### src/rtl/eth_tx_arbiter.sv
// Packet-granular round-robin arbiter sharing one AXIS transmit port among four
// frame sources; a grant is held until the granted source's last beat handshakes.
module eth_tx_arbiter #(
    parameter real SIM_DELAY = 1.0
) (
    input  logic        s_axis_aclk,
    input  logic        s_axis_aresetn,
    input  logic [3:0]  port_en,
    input  logic [63:0] s_axis_data,
    input  logic [7:0]  s_axis_keep,
    input  logic [3:0]  s_axis_last,
    input  logic [3:0]  s_axis_valid,
    output logic [3:0]  s_axis_ready,
    output logic [15:0] m_axis_data,
    output logic [1:0]  m_axis_keep,
    output logic        m_axis_last,
    output logic        m_axis_valid,
    input  logic        m_axis_ready,
    output logic        busy,
    output logic [1:0]  grant_id,
    output logic        frame_done,
    output logic [1:0]  frame_done_id,
    output logic [63:0] tx_frame_cnt
);

    typedef enum logic {IDLE, BUSY} state_t;

    state_t      state_q;
    logic [1:0]  grant_q;
    logic [1:0]  last_grant_q;
    logic        done_pend_q;
    logic [1:0]  done_pend_id_q;
    logic        frame_done_q;
    logic [1:0]  frame_done_id_q;

    logic [3:0]  req;
    logic        grant_vld_d;
    logic [1:0]  grant_d;
    logic [1:0]  scan_idx;
    logic        last_hs;

    logic [15:0] src_data [4];
    logic [1:0]  src_keep [4];

    // SIM_DELAY only shapes behavioural models; registers here update at the edge.
    if (SIM_DELAY < 0.0) begin : g_neg_sim_delay
    end

    assign req  = s_axis_valid & port_en;
    assign busy = (state_q == BUSY);

    // Scan from last_grant+4 down to last_grant+1 so the nearest requester wins.
    always_comb begin
        grant_vld_d = 1'b0;
        grant_d     = 2'd0;
        scan_idx    = 2'd0;
        for (int k = 4; k >= 1; k--) begin
            scan_idx = last_grant_q + k[1:0];
            if (req[scan_idx]) begin
                grant_vld_d = 1'b1;
                grant_d     = scan_idx;
            end
        end
    end

    assign m_axis_data  = src_data[grant_q];
    assign m_axis_keep  = src_keep[grant_q];
    assign m_axis_last  = s_axis_last[grant_q];
    assign m_axis_valid = busy && s_axis_valid[grant_q];
    assign last_hs      = m_axis_valid && m_axis_ready && m_axis_last;

    assign grant_id      = grant_q;
    assign frame_done    = frame_done_q;
    assign frame_done_id = frame_done_id_q;

    always_ff @(posedge s_axis_aclk or negedge s_axis_aresetn) begin
        if (!s_axis_aresetn) begin
            state_q         <= IDLE;
            grant_q         <= 2'd0;
            last_grant_q    <= 2'd3;
            done_pend_q     <= 1'b0;
            done_pend_id_q  <= 2'd0;
            frame_done_q    <= 1'b0;
            frame_done_id_q <= 2'd0;
        end else begin
            // Completion is staged one cycle so the pulse and count land together.
            frame_done_q <= done_pend_q;
            done_pend_q  <= 1'b0;
            if (done_pend_q) begin
                frame_done_id_q <= done_pend_id_q;
            end
            case (state_q)
                IDLE: begin
                    if (grant_vld_d) begin
                        grant_q      <= grant_d;
                        last_grant_q <= grant_d;
                        state_q      <= BUSY;
                    end
                end
                BUSY: begin
                    if (last_hs) begin
                        state_q        <= IDLE;
                        done_pend_q    <= 1'b1;
                        done_pend_id_q <= grant_q;
                    end
                end
                default: state_q <= IDLE;
            endcase
        end
    end

    genvar gi;
    generate
        for (gi = 0; gi < 4; gi++) begin : g_port
            logic [15:0] cnt_q;

            assign src_data[gi]              = s_axis_data[16*gi +: 16];
            assign src_keep[gi]              = s_axis_keep[2*gi +: 2];
            assign s_axis_ready[gi]          = busy && (grant_q == 2'(gi)) && m_axis_ready;
            assign tx_frame_cnt[16*gi +: 16] = cnt_q;

            always_ff @(posedge s_axis_aclk or negedge s_axis_aresetn) begin
                if (!s_axis_aresetn) begin
                    cnt_q <= 16'd0;
                end else if (done_pend_q && (done_pend_id_q == 2'(gi))) begin
                    cnt_q <= cnt_q + 16'd1;
                end
            end
        end
    endgenerate

endmodule

### config.mk
export PLATFORM = ihp-sg13g2
export DESIGN_NAME = eth_tx_arbiter
export DESIGN_NICKNAME = d
export VERILOG_FILES = /design/src/rtl/eth_tx_arbiter.sv
export SDC_FILE = /design/constraint.sdc
export NUM_CORES = 1
export LEC_CHECK = 0
export ABC_AREA = 1
export BUFFER_PORTS_ARGS = -buffer_cell sg13g2_buf_2
export CAP_MARGIN = 20
export CORE_MARGIN = 20
export CORE_UTILIZATION = 52
export DETAILED_ROUTE_END_ITERATION = 10
export PLACE_DENSITY = 0.93
export SETUP_SLACK_MARGIN = 0.4
export SLEW_MARGIN = 5
export SYNTH_ARGS = -nofsm -noshare
export SYNTH_HDL_FRONTEND = slang
export SYNTH_SLANG_ARGS = --single-unit
### constraint.sdc
create_clock -name s_axis_aclk -period 3.15 [get_ports s_axis_aclk]
set_input_delay 0.315 -clock s_axis_aclk [delete_from_list [all_inputs] [get_ports s_axis_aclk]]
set_output_delay 0.315 -clock s_axis_aclk [all_outputs]
set_load 0.03 [all_outputs]
# Word level (Yosys, flattened, before mapping)
# Cells that the tools add are included.
# W data, S select, Z words.
# totals
register_bits	75
out_inout_bits	94
inputBits	87
# classes
muxes	31
bitwise_logic	3
add_sub_neg	7
eq_ne	6
order_cmp	6
n_reduce_logical	19
# op_table
operator	n
$add A16 B1 Y16 const B	4
$bmux W16 S2	1
$mux W16	2
$logic_and A1 B1 Y1	15
$lt A2 B3 Y1 const B	5
$mux W1	14
$bmux W1 S2	6
$mux W2	6
$eq A2 B2 Y1 const B	4
$add A2 B2 Y2 const B	2
$and A4 B4 Y4	1
$bmux W2 S2	1
$eq A2 B1 Y1 const B	2
$logic_not A2 Y1	2
$reduce_and A2 Y1	2
$ge A3 B3 Y1 const B	1
$not A2 Y3	1
$add A2 B1 Y2 const B	1
$pmux W1 S2	1
$not A1 Y1	1

# Longest topological paths before layout
# Gate-level depths: netlist of the first run.
# depth
depth_word	9
mapped_depth	10

# Least setup slack after synthesis of the first run
# OpenSTA, ideal clock, no wires.
# synth_timing
path_type	reg2reg
from	reg g_port[0].cnt_q[0]
to	reg g_port[0].cnt_q[14]
path_slack_ps	1642
required_ps	3024
path_buffers	0
stages_incl_launch_ff	9
arrival_time_ps	1382
path_cell_list	dfrbpq_1 -> nand2_1 -> nor2b_1 -> nand3_1 -> nor3_2 -> nand4_1 -> nor3_2 -> nand4_1 -> xnor2_1
# synth_via
elab_chain_len	1
# synth_rtl
element	line_no	text
start: declaration	115	logic [15:0] cnt_q;
start signal: assignment	126	cnt_q <= cnt_q + 16'd1;
$add A16 B1 Y16	126	
# No other way between the ends.
# A chain may end at the register's enable or synchronous reset.

# Worst setup path in the final report of the first run
# layout_timing
from	reg done_pend_q
to	reg g_port[2].cnt_q[15]
# layout_via
elab_chain_len	1
# layout_rtl
element	line_no	text
start: declaration	31	logic done_pend_q;
start signal: assignment	81	done_pend_q <= 1'b0;
start signal: assignment	88	done_pend_q <= 1'b0;
start signal: assignment	103	done_pend_q <= 1'b1;
$logic_and A1 B1 Y1	125	end else if (done_pend_q && (done_pend_id_q == 2'(gi))) begin
end signal: assignment	126	
end: declaration	115	
# No other way between the ends.

==> PnR_summary.wiki, run 1 <==
{| class="wikitable"
! Metric !! Value
|-
| Post-placement worst setup slack || 1.40 ns
|-
| Pins over their fanout limit || 1
|-
| First-pass GRT wire length || 25.7 mm
|-
| Largest net degree at the start of global routing || 17
|-
| Transition at the pin with the smallest max-transition slack || 0.265 ns
|-
| Starting utilization of the core area || 53.6%
|-
| Number of post-CTS setup repair buffers || 0
|-
| Hold Fails Final Rpt || 0
|-
| Maximum capacitance violations || 0
|-
| Vias in the first global route || 3493
|-
| H-tree level count || 4
|-
| Distinct cell type count of the synthesized netlist || 23
|-
| Wire length after detailed routing || 17.2 mm
|-
| Final routed wire length divided by cell count || 28.6 um
|-
| Post-synthesis net count || 471
|-
| Count of state elements after synthesis || 75
|-
| Power density relative to cell area || 356 nW/um^2
|-
| Antenna cells || 0
|-
| Critical Path Start Type || flip-flop
|-
| Count of input and output buffers || 180
|-
| Final Skew || 0.00298 ns
|-
| Fraction of power spent switching nets || 31.0%
|-
| Netlist area before placement || 6580 sq um
|-
| Number of buffers on the longest clock path || 2
|-
| Sequential cell fraction of total power || 49.0%
|-
| 1st-iter DRT viols || 198
|-
| Power share of the combinational group || 30.8%
|-
| Final cell count without fillers || 599
|-
| Master cell of the clock root buffer || sg13g2_buf_4
|-
| Routed via count divided by cell count || 5.93
|-
| Least setup slack across all paths after layout || 1.35 ns
|-
| Start-to-end type of the worst setup path || reg -> reg
|-
| Outcome || finished, violations left
|-
| Cells resized by post-CTS repair || 0
|-
| Tap cells || 0
|-
| DR vias || 3555
|-
| Crit-path max FO || 6
|-
| Number of antenna violations at the first check in global routing || 0
|-
| GR Util All Layers || 10.0%
|-
| Source-to-sink clock delay at the later pin of the worst-skew pair || 0.33 ns
|-
| Arrival @ worst endpoint || 2.01 ns
|-
| TritonCTS clock tree || built
|-
| Congestion Overflow GR || 0
|-
| Overall die width || 152 um
|-
| Standard-cell row count || 29
|-
| Clock tree sinks || 75
|-
| Remaining routing DRC violations || 0
|-
| Number of placed instances with taps included || 577
|-
| Synthesized instance count || 384
|-
| Net switching component of the power || 0.000961 W
|-
| Clock network power share || 20.1%
|-
| Number of max-slew violations in the final report || 0
|-
| Post-route clock period utilization || 57.0%
|-
| Final Critical Period || 1.80 ns
|-
| Setup TNS Final || 0 ns
|-
| Required time at the worst-slack endpoint || 3.36 ns
|-
| Number of CTS-inserted buffers || 17
|-
| Detailed Place HPWL || 14.3 mm
|-
| Highest achievable clock rate || 0.557 GHz
|-
| Number of warnings printed during yosys synthesis || 1
|-
| Area of the core || 12300 sq um
|-
| Mapped Avg Cell Area || 17.1 sq um
|-
| Post-Route Utilization || 71.2%
|-
| Share of cells above drive strength 1 || 35.4%
|-
| Minimum hold slack || 0.219 ns
|-
| Static Leakage || 287 nW
|-
| Most common cell after layout, fill and taps aside || sg13g2_buf_2
|-
| Total Die Area || 23200 sq um
|-
| Ports || 181
|-
| Internal power component || 0.00214 W
|-
| Final number of setup-violating endpoints || 0
|-
| Layout overhead on the synthesized area || 32.6%
|-
| Element type at the critical path end || flip-flop
|-
| Most frequent cells in the layout || sg13g2_buf_2 (180), sg13g2_dfrbpq_1 (75), sg13g2_inv_1 (50)
|-
| DR pass1 iterations || 5
|-
| Maximum ir drop on the vdd rail || 0.00595 V
|-
| Sequential cell area fraction in the yosys report || 55.9%
|-
| Class of the worst hold path || in -> async
|-
| Clock transition at path regs || 0.03 ns
|-
| Failing checks || fanout limit
|-
| Normalized max-slew margin || 89.4%
|-
| Nets || 683
|-
| Final ANT Viol Nets || 0
|-
| Last weighted congestion value of the routability-driven placer || 0.698
|-
| CTS Hold Bufs || 0
|-
| Die extent in y || 152 um
|-
| RSZ-0062 raised after global routing || false
|}
-- per-layer routing --
layer	wire [um]	share of wire [%]	up-vias	global-route usage, %
Metal2	8510	50	1604	25.5
Metal4	899	5.2	2	0.354
Metal3	7740	45	159	15.5
Metal5	0	0	-	0
Metal1	-	-	1790	-
-- registers in the layout, summed over array words and instances, names as in the netlist --
| register | cells |
|---|---|
| g_port.cnt_q | 64 |
| done_pend_id_q | 2 |
| frame_done_id | 2 |
| grant_id | 2 |
| last_grant_q | 2 |
| busy | 1 |
| done_pend_q | 1 |
| frame_done | 1 |
-- final timing paths --
| path | startpoint | to | slack [ns] | cells after the start |
|---|---|---|---|---|
| max | done_pend_q$_DFF_PN0_ | g_port[2].cnt_q[15]$_DFFE_PN0P_ | 1.35 | 8 |
| max reg2reg | done_pend_q$_DFF_PN0_ | g_port[2].cnt_q[15]$_DFFE_PN0P_ | 1.35 | 8 |
| min | s_axis_aresetn | g_port[3].cnt_q[12]$_DFFE_PN0P_ | 0.22 | 1 |
| min reg2reg | g_port[1].cnt_q[15]$_DFFE_PN0P_ | g_port[1].cnt_q[15]$_DFFE_PN0P_ | 0.29 | 1 |
| min in group s_axis_aclk | g_port[1].cnt_q[15]$_DFFE_PN0P_ | g_port[1].cnt_q[15]$_DFFE_PN0P_ | 0.29 | 1 |
| max in group asynchronous | s_axis_aresetn | g_port[2].cnt_q[1]$_DFFE_PN0P_ | 2.17 | 4 |
-- power groups by stage --
stage | sequential (W) | combinational, W | clock [W]
2_1_floorplan | 0.00158 | 0.000511 | 0
3_3_place_gp | 0.00152 | 0.000920 | 0
3_5_place_dp | 0.00153 | 0.000946 | 0
4_1_cts | 0.00152 | 0.000950 | 0.000633
5_1_grt | 0.00153 | 0.00102 | 0.000670
6_report | 0.00152 | 0.000957 | 0.000625
-- per-stage QoR --
step | cell area (sq um) | power [W]
after floorplan | 6580 | 0.00209
after global placement | 8300 | 0.00244
after detailed placement | 8300 | 0.00248
after CTS | 8720 | 0.00310
after global routing | 8720 | 0.00323
final | 8720 | 0.00311
-- worst max-delay path: stages, from the launching register on --
cell and delay (ns):
sg13g2_dfrbpq_1 0.25, sg13g2_nand2_2 0.10, sg13g2_nor2_2 0.13, sg13g2_nand4_1 0.28, sg13g2_nor3_2 0.19, sg13g2_nand3_1 0.22
sg13g2_nor3_2 0.20, sg13g2_nand3_1 0.17, sg13g2_xnor2_1 0.12
-- final cells by class --
| type | count | area [sq um] |
|---|---|---|
| inverters | 46 | 252 |
| clock buffers | 17 | 392 |
| fillers | 543 | 3540 |
| repair buffers | 200 | 1780 |
| multi-input cells | 256 | 2600 |
| clock inverters | 5 | 27.2 |
| flip-flops and latches | 75 | 3670 |
-- synth_stat cells --
library cell / n / area share (%)
sg13g2_a21o_1: 1 / 0.19
sg13g2_a21oi_1: 24 / 3.3
sg13g2_a221oi_1: 1 / 0.22
sg13g2_a22oi_1: 39 / 6.4
sg13g2_and3_1: 1 / 0.19
sg13g2_buf_1: 7 / 0.77
sg13g2_dfrbpq_1: 75 / 56
sg13g2_inv_1: 45 / 3.7
sg13g2_inv_2: 1 / 0.11
sg13g2_nand2_1: 39 / 4.3
sg13g2_nand2_2: 2 / 0.33
sg13g2_nand2b_1: 5 / 0.69
sg13g2_nand3_1: 25 / 3.4
sg13g2_nand4_1: 6 / 0.99
sg13g2_nor2_1: 22 / 2.4
sg13g2_nor2_2: 2 / 0.33
sg13g2_nor2b_1: 20 / 2.8
sg13g2_nor2b_2: 1 / 0.19
sg13g2_nor3_1: 2 / 0.28
sg13g2_nor3_2: 9 / 2.2
sg13g2_o21ai_1: 17 / 2.3
sg13g2_xnor2_1: 24 / 5.3
sg13g2_xor2_1: 16 / 3.5
-- logic make-up (layout without fill, tap and decap cells) --
kind of cell	count (synthesis)	count (layout)	synth area share, %
flops	75	75	55.9
simple gates	134	134	18.2
buf+inv	53	268	4.61
xor+xnor	40	40	8.83
compound gates	82	82	12.5
No activity file was read; power rests on OpenSTA's default activity.
==> run 2, diff against run 1 <==
- ABC_AREA: 1 -> 0
- CORE_UTILIZATION: 52 -> 49
- PLACE_DENSITY: 0.93 -> 0.88
- clock period: 3.15 -> 1.8 ns (I/O delays scaled with it)
==> PnR_summary.wiki, run 2 <==
{| class="wikitable"
! Metric !! Value
|-
| Outcome || finished, violations left
|-
| Failing checks || fanout limit
|-
| Post-route clock period utilization || 73.5%
|-
| R2r endpoint || g_port[2].cnt_q[10]$_DFFE_PN0P_
|-
| Internal power component || 0.00401 W
|-
| Wire length after detailed routing || 16.1 mm
|-
| Post-synthesis net count || 397
|-
| Library cell with the largest summed area after synthesis || sg13g2_dfrbpq_1
|-
| Worst reg2reg path depth || 6
|-
| DR vias || 3113
|-
| Largest register FFs || 64
|-
| Antenna cells || 0
|-
| Congestion Overflow GR || 0
|-
| Arrival @ worst endpoint || 1.14 ns
|-
| Number of buffers on the longest clock path || 2
|-
| Sequential cell fraction of total power || 49.5%
|-
| Worst-case hold path end point || done_pend_q$_DFF_PN0_
|-
| Pins over their fanout limit || 1
|-
| Remaining routing DRC violations || 0
|-
| Last weighted congestion value of the routability-driven placer || 0.666
|-
| Share of cells above drive strength 1 || 39.8%
|-
| Starting utilization of the core area || 50.8%
|-
| Master cell of the clock root buffer || sg13g2_buf_4
|-
| Final Critical Period || 1.32 ns
|-
| Final routed wire length divided by cell count || 29.9 um
|-
| Slack of the worst reg-to-reg path || 0.52 ns
|-
| Final cell count without fillers || 538
|-
| Critical Path Start Type || flip-flop
|-
| Routed via count divided by cell count || 5.79
|-
| Cell with the largest stage delay on the worst path || sg13g2_dfrbpq_2
|-
| Top cell type's share of synthesized area || 54.7%
|-
| Hold Fails Final Rpt || 0
|-
| RR Startpoint || done_pend_id_q[1]$_DFFE_PN0P_
|-
| Tap cells || 0
|-
| Number of max-slew violations in the final report || 0
|-
| Power density relative to cell area || 602 nW/um^2
|-
| Element type at the critical path end || primary output
|-
| Source of the worst hold timing path || m_axis_ready
|-
| Final Skew || 0.00520 ns
|-
| Most frequent cell after synthesis || sg13g2_dfrbpq_1
|-
| Synthesized-area fraction occupied by ao, oa, aoi and oai cells || 2.73%
|-
| Most frequent cells in the layout || sg13g2_buf_2 (186), sg13g2_dfrbpq_1 (73), sg13g2_xnor2_1 (47)
|-
| First-pass GRT wire length || 23.4 mm
|-
| Number of warnings printed during yosys synthesis || 1
|-
| Crit-path max FO || 8
|-
| Static Leakage || 332 nW
|-
| Final ANT Viol Nets || 0
|-
| Simple-gate share of the synthesized area || 15.2%
|-
| Mapped Avg Cell Area || 21.7 sq um
|-
| Clock transition at path regs || 0.03 ns
|-
| Number of antenna violations at the first check in global routing || 0
|-
| List of most frequent post-synthesis cells || sg13g2_dfrbpq_1 (75), sg13g2_xnor2_1 (47), sg13g2_nand2_1 (30), sg13g2_mux4_1 (20), sg13g2_nand3_1 (18)
|-
| Multi-input gate area || 2920 sq um
|-
| Source-to-sink clock delay at the later pin of the worst-skew pair || 0.34 ns
|-
| Ports || 181
|-
| Largest family of logic cells by synthesized area || simple AND/OR/NAND/NOR gates
|-
| H-tree level count || 4
|-
| GR Util All Layers || 8.73%
|-
| Highest achievable clock rate || 0.756 GHz
|-
| Top post-synthesis cells by area || sg13g2_dfrbpq_1 (55%), sg13g2_mux4_1 (11%), sg13g2_xnor2_1 (10%)
|-
| Hold depth || 3
|-
| RSZ-0062 raised after global routing || false
|-
| TritonCTS clock tree || built
|-
| Metal4 track demand over resource in global routing || 0%
|-
| Start-to-end type of the worst setup path || reg -> out
|-
| Maximum ir drop on the vdd rail || 0.00591 V
|-
| Maximum cell stage delay along the critical path || 0.26 ns
|-
| Sequential cell area fraction in the yosys report || 54.7%
|-
| Critical-path cell list || buf_4 > buf_2 > mux4_1 > buf_2
|-
| Worst path most repeated cell || sg13g2_buf_2
|-
| CTS Hold Bufs || 0
|-
| GR Util Metal3 || 13.8%
|-
| Footprint of the flip-flops and latches || 3680 sq um
|-
| Fraction of power spent switching nets || 26.4%
|-
| Detailed Place HPWL || 13.2 mm
|-
| Post-synthesis share of cell area spent on xor and xnor gates || 13.8%
|-
| Number of placed instances with taps included || 503
|-
| Net switching component of the power || 0.00144 W
|-
| Vias in the first global route || 3230
|-
| Total Die Area || 24700 sq um
|-
| Clock network power share || 20.4%
|-
| Transition at the pin with the smallest max-transition slack || 0.295 ns
|-
| Count of state elements after synthesis || 75
|-
| Synthesized instance count || 310
|-
| Overall die width || 157 um
|-
| Netlist area before placement || 6720 sq um
|-
| Metal2 track demand over resource in global routing || 22.0%
|-
| Clock tree sinks || 75
|-
| Required time at the worst-slack endpoint || 1.62 ns
|-
| Maximum capacitance violations || 0
|-
| Normalized max-slew margin || 88.2%
|-
| 1st-iter DRT viols || 132
|-
| DR pass1 iterations || 4
|-
| Filler cell count in the final layout || 584
|-
| Power share of the combinational group || 30.2%
|-
| Setup TNS Final || 0 ns
|-
| Largest net degree at the start of global routing || 17
|-
| Distinct cell type count of the synthesized netlist || 26
|-
| Standard-cell row count || 30
|-
| Nets || 622
|-
| Leading register cell type out of synthesis || sg13g2_dfrbpq_1
|-
| Area of the core || 13200 sq um
|-
| Number of CTS-inserted buffers || 17
|-
| Layout overhead on the synthesized area || 34.6%
|-
| Count of input and output buffers || 180
|-
| Class of the worst hold path || in -> reg
|-
| Most Crowded Layer GR || Metal2
|-
| Final number of setup-violating endpoints || 0
|-
| Die extent in y || 157 um
|-
| Mux contribution to synthesized area || 11.6%
|-
| Most common cell after layout, fill and taps aside || sg13g2_buf_2
|-
| Largest Register || g_port.cnt_q
|}
==> run 2: worst max-delay path by stage <==
stage                                             start                               to  slack, ns  cells after the start
final                           grant_id[0]$_DFFE_PN0P_                   m_axis_data[3]       0.48                      4
after global routing            grant_id[0]$_DFFE_PN0P_                   m_axis_data[9]       0.40                      4
after CTS                       grant_id[0]$_DFFE_PN0P_                   m_axis_data[3]       0.39                      4
after detailed placement  done_pend_id_q[1]$_DFFE_PN0P_  g_port[2].cnt_q[15]$_DFFE_PN0P_       0.33                      5
after global placement            done_pend_q$_DFF_PN0_  g_port[2].cnt_q[15]$_DFFE_PN0P_       0.38                      5
after floorplan                 grant_id[1]$_DFFE_PN0P_                  s_axis_ready[2]       0.40                      4
==> run 2: what timing repair did <==
item	4_1_cts	5_1_grt
setup buffers	4	9
pin swaps	1	2
resized for setup	8	6
hold endpoints to repair	0	0
endpoints found under the setup margin	22	22
==> run 2: critical path, delay by kind of cell, from the launching register on <==
family | cells | cell delay, ns
buffers and inverters | 3 | 0.40
DFF | 1 | 0.26
muxes | 1 | 0.16
==> run 2: kinds of logic (layout without fill, tap and decap cells) <==
logic type      after synthesis  count (layout)
flops                        75              75
buf+inv                      21             249
simple gates                111             111
compound gates               18              18
xor+xnor                     64              64
mux                          21              21
==> run 2: through the flow <==
step	total power [W]	hold WS (ns)	setup slack, ns	area [sq um]	util [%]
after floorplan	0.00374	0.258	0.403	6720	-
after global placement	0.00424	0.269	0.381	8440	63.8
after detailed placement	0.00428	0.272	0.330	8440	63.8
after CTS	0.00540	0.0850	0.392	8910	67.4
after global routing	0.00562	0.0864	0.400	9050	68.4
final	0.00544	0.0926	0.477	9050	68.4
==> run 2: power groups by stage <==
stage	sequential (W)	combinational, W	clock, W
final	0.00269	0.00164	0.00111
after detailed placement	0.00272	0.00156	0
after global routing	0.00271	0.00172	0.00119
after CTS	0.00271	0.00157	0.00112
after global placement	0.00271	0.00152	0
after floorplan	0.00278	0.000959	0
==> run 2: layout make-up <==
cell class                      count  share of cell area (%)
Multi-Input combinational cell    214                    32.3
Inverter                           14                   0.842
Clock buffer                       17                    4.33
Timing Repair Buffer              213                    21.6
Clock inverter                      5                   0.301
Sequential cell                    75                    40.7
==> run 2: metal layers <==
metal	vias up	wire (um)
Metal1	1629	-
Metal3	47	7160
Metal4	0	188
Metal2	1437	8760
Metal5	-	0
==> run 3, diff against run 2 <==
- CORE_UTILIZATION: 49 -> 44
- PLACE_DENSITY: 0.88 -> 0.84
- clock period: 1.8 -> 1.2 ns (I/O delays scaled with it)
==> PnR_summary.wiki, run 3 (same netlist as run 2, synthesis figures left out) <==
{| class="wikitable"
! Metric !! Value
|-
| Failing checks || fanout limit, setup timing
|-
| Pins over their fanout limit || 1
|-
| Maximum ir drop on the vdd rail || 0.0195 V
|-
| Source-to-sink clock delay at the later pin of the worst-skew pair || 0.34 ns
|-
| Maximum capacitance violations || 0
|-
| Outcome || finished, violations left
|-
| Sequential cell fraction of total power || 40.9%
|-
| Tap cells || 0
|-
| Routed via count divided by cell count || 6.22
|-
| Most common cell after layout, fill and taps aside || sg13g2_buf_8
|-
| Final Skew || 0.00808 ns
|-
| TritonCTS clock tree || built
|-
| 1st-iter DRT viols || 355
|-
| Detailed Place HPWL || 14.1 mm
|-
| H-tree level count || 4
|-
| Die extent in y || 164 um
|-
| Post-route clock period utilization || 105%
|-
| Fraction of power spent switching nets || 27.1%
|-
| Share of cells above drive strength 1 || 58.2%
|-
| GR Util All Layers || 10.0%
|-
| Element type at the critical path end || flip-flop
|-
| Number of placed instances with taps included || 518
|-
| Starting utilization of the core area || 46.5%
|-
| Last weighted congestion value of the routability-driven placer || 0.534
|-
| DR vias || 4032
|-
| Largest register FFs || 64
|-
| Area of the core || 14500 sq um
|-
| Final routed wire length divided by cell count || 37.1 um
|-
| Pwr Total || 0.0101 W
|-
| Final Critical Period || 1.26 ns
|-
| Vias in the first global route || 3640
|-
| Clock transition at path regs || 0.04 ns
|-
| Least setup slack across all paths after layout || -0.0623 ns
|-
| Ports || 181
|-
| Master cell of the clock root buffer || sg13g2_buf_4
|-
| Total Die Area || 26800 sq um
|-
| Most frequent cells in the layout || sg13g2_buf_8 (115), sg13g2_buf_2 (111), sg13g2_buf_1 (84)
|-
| Highest achievable clock rate || 0.792 GHz
|-
| Number of antenna violations at the first check in global routing || 0
|-
| Final cell count without fillers || 648
|-
| Required time at the worst-slack endpoint || 1.39 ns
|-
| Clock tree sinks || 75
|-
| Standard-cell row count || 31
|-
| Final ANT Viol Nets || 0
|-
| Normalized max-slew margin || 90.2%
|-
| First-pass GRT wire length || 29.1 mm
|-
| Wire length after detailed routing || 24.1 mm
|-
| Internal power component || 0.00736 W
|-
| Number of buffers on the longest clock path || 2
|-
| Crit-path max FO || 6
|-
| Congestion Overflow GR || 0
|-
| Layout overhead on the synthesized area || 79.4%
|-
| Net switching component of the power || 0.00274 W
|-
| Minimum hold slack || 0.0495 ns
|-
| Number of max-slew violations in the final report || 0
|-
| DR pass1 iterations || 4
|-
| Static Leakage || 313 nW
|-
| Antenna cells || 0
|-
| Transition at the pin with the smallest max-transition slack || 0.245 ns
|-
| RSZ-0062 raised after global routing || true
|-
| Start-to-end type of the worst setup path || reg -> reg
|-
| Final number of setup-violating endpoints || 18
|-
| Hold Fails Final Rpt || 0
|-
| Power density relative to cell area || 837 nW/um^2
|-
| Remaining routing DRC violations || 0
|-
| Count of input and output buffers || 180
|-
| Nets || 722
|-
| Largest Register || g_port.cnt_q
|-
| Critical Path Start Type || flip-flop
|-
| Overall die width || 164 um
|-
| Power share of the combinational group || 40.5%
|-
| Arrival @ worst endpoint || 1.46 ns
|-
| CTS Hold Bufs || 0
|-
| Number of CTS-inserted buffers || 17
|-
| Class of the worst hold path || in -> async
|-
| Largest net degree at the start of global routing || 17
|-
| Clock network power share || 18.6%
|}
## run 3: cell count changes in the layout (fill, tap and decap cells not counted), moves of 3 or more
cell,change
sg13g2_nand2_1,-18
sg13g2_dfrbpq_1,-70
sg13g2_buf_4,+18
sg13g2_nor2_1,-8
sg13g2_dfrbpq_2,+70
sg13g2_nand2_2,+18
sg13g2_buf_2,-75
sg13g2_buf_8,+96
sg13g2_buf_16,+8
sg13g2_nor3_2,+11
sg13g2_inv_1,-3
sg13g2_buf_1,+63
sg13g2_nor3_1,-11
sg13g2_nor2_2,+8
## run 3: path summary, 6_finish.rpt
| path | start | endpoint | slack [ns] | cells after the start |
|---|---|---|---|---|
| max | done_pend_q$_DFF_PN0_ | g_port[1].cnt_q[9]$_DFFE_PN0P_ | -0.06 | 6 |
| min | s_axis_aresetn | g_port[0].cnt_q[15]$_DFFE_PN0P_ | 0.05 | 1 |
| max reg2reg | done_pend_q$_DFF_PN0_ | g_port[1].cnt_q[9]$_DFFE_PN0P_ | -0.06 | 6 |
| min reg2reg | g_port[0].cnt_q[15]$_DFFE_PN0P_ | g_port[0].cnt_q[15]$_DFFE_PN0P_ | 0.30 | 1 |
| max in group asynchronous | s_axis_aresetn | g_port[1].cnt_q[3]$_DFFE_PN0P_ | 0.75 | 3 |
| min in group s_axis_aclk | m_axis_ready | done_pend_id_q[0]$_DFFE_PN0P_ | 0.11 | 4 |
## run 3: power groups by stage
stage               clock, W  sequential, W  combinational (W)
floorplan                  0        0.00422            0.00163
global placement           0        0.00410            0.00239
detailed placement         0        0.00411            0.00246
CTS                  0.00182        0.00407            0.00342
global route         0.00201        0.00415            0.00423
finish               0.00188        0.00413            0.00408
## run 3: through the flow
| stage | utilization [%] | area [sq um] | setup slack (ns) | setup TNS [ns] |
|---|---|---|---|---|
| detailed placement | 60.4 | 8740 | -0.0444 | -0.230 |
| floorplan | - | 6990 | -0.0628 | -0.111 |
| global route | 83.4 | 12100 | -0.141 | -3.13 |
| CTS | 74.5 | 10800 | 0.00332 | 0 |
| global placement | 60.4 | 8730 | 0.0926 | 0 |
| finish | 83.4 | 12100 | -0.0623 | -0.544 |
## run 3: per-layer routing
metal / vias up / track usage (%) / wire length, um / share of wire [%]
Metal5: - / 0 / 12 / 0.050
Metal4: 4 / 0.0171 / 1710 / 7.1
Metal3: 216 / 12.3 / 7630 / 32
Metal2: 1967 / 29.8 / 14700 / 61
Metal1: 1845 / - / - / -
## run 3: cell type report
class / instances / area, sq um
flip-flops and latches: 75 / 3800
clock inverters: 5 / 27.2
fillers: 444 / 2400
multi-input cells: 214 / 3120
repair buffers: 313 / 4550
inverters: 14 / 96.2
clock buffers: 27 / 464
## run 3: worst max-delay path: stages (launching register included)
cell	delay [ns]
sg13g2_dfrbpq_2	0.22
sg13g2_nand3b_1	0.20
sg13g2_buf_2	0.15
sg13g2_nor3_2	0.11
sg13g2_and2_2	0.15
sg13g2_nand4_1	0.15
sg13g2_xnor2_1	0.14
## run 3: repair_timing
item	CTS	global route
gates cloned	0	0
pin swaps	44	39
endpoints found under the hold margin	0	0
setup buffers	56	42
resized for setup	196	139
setup endpoints to repair	134	164
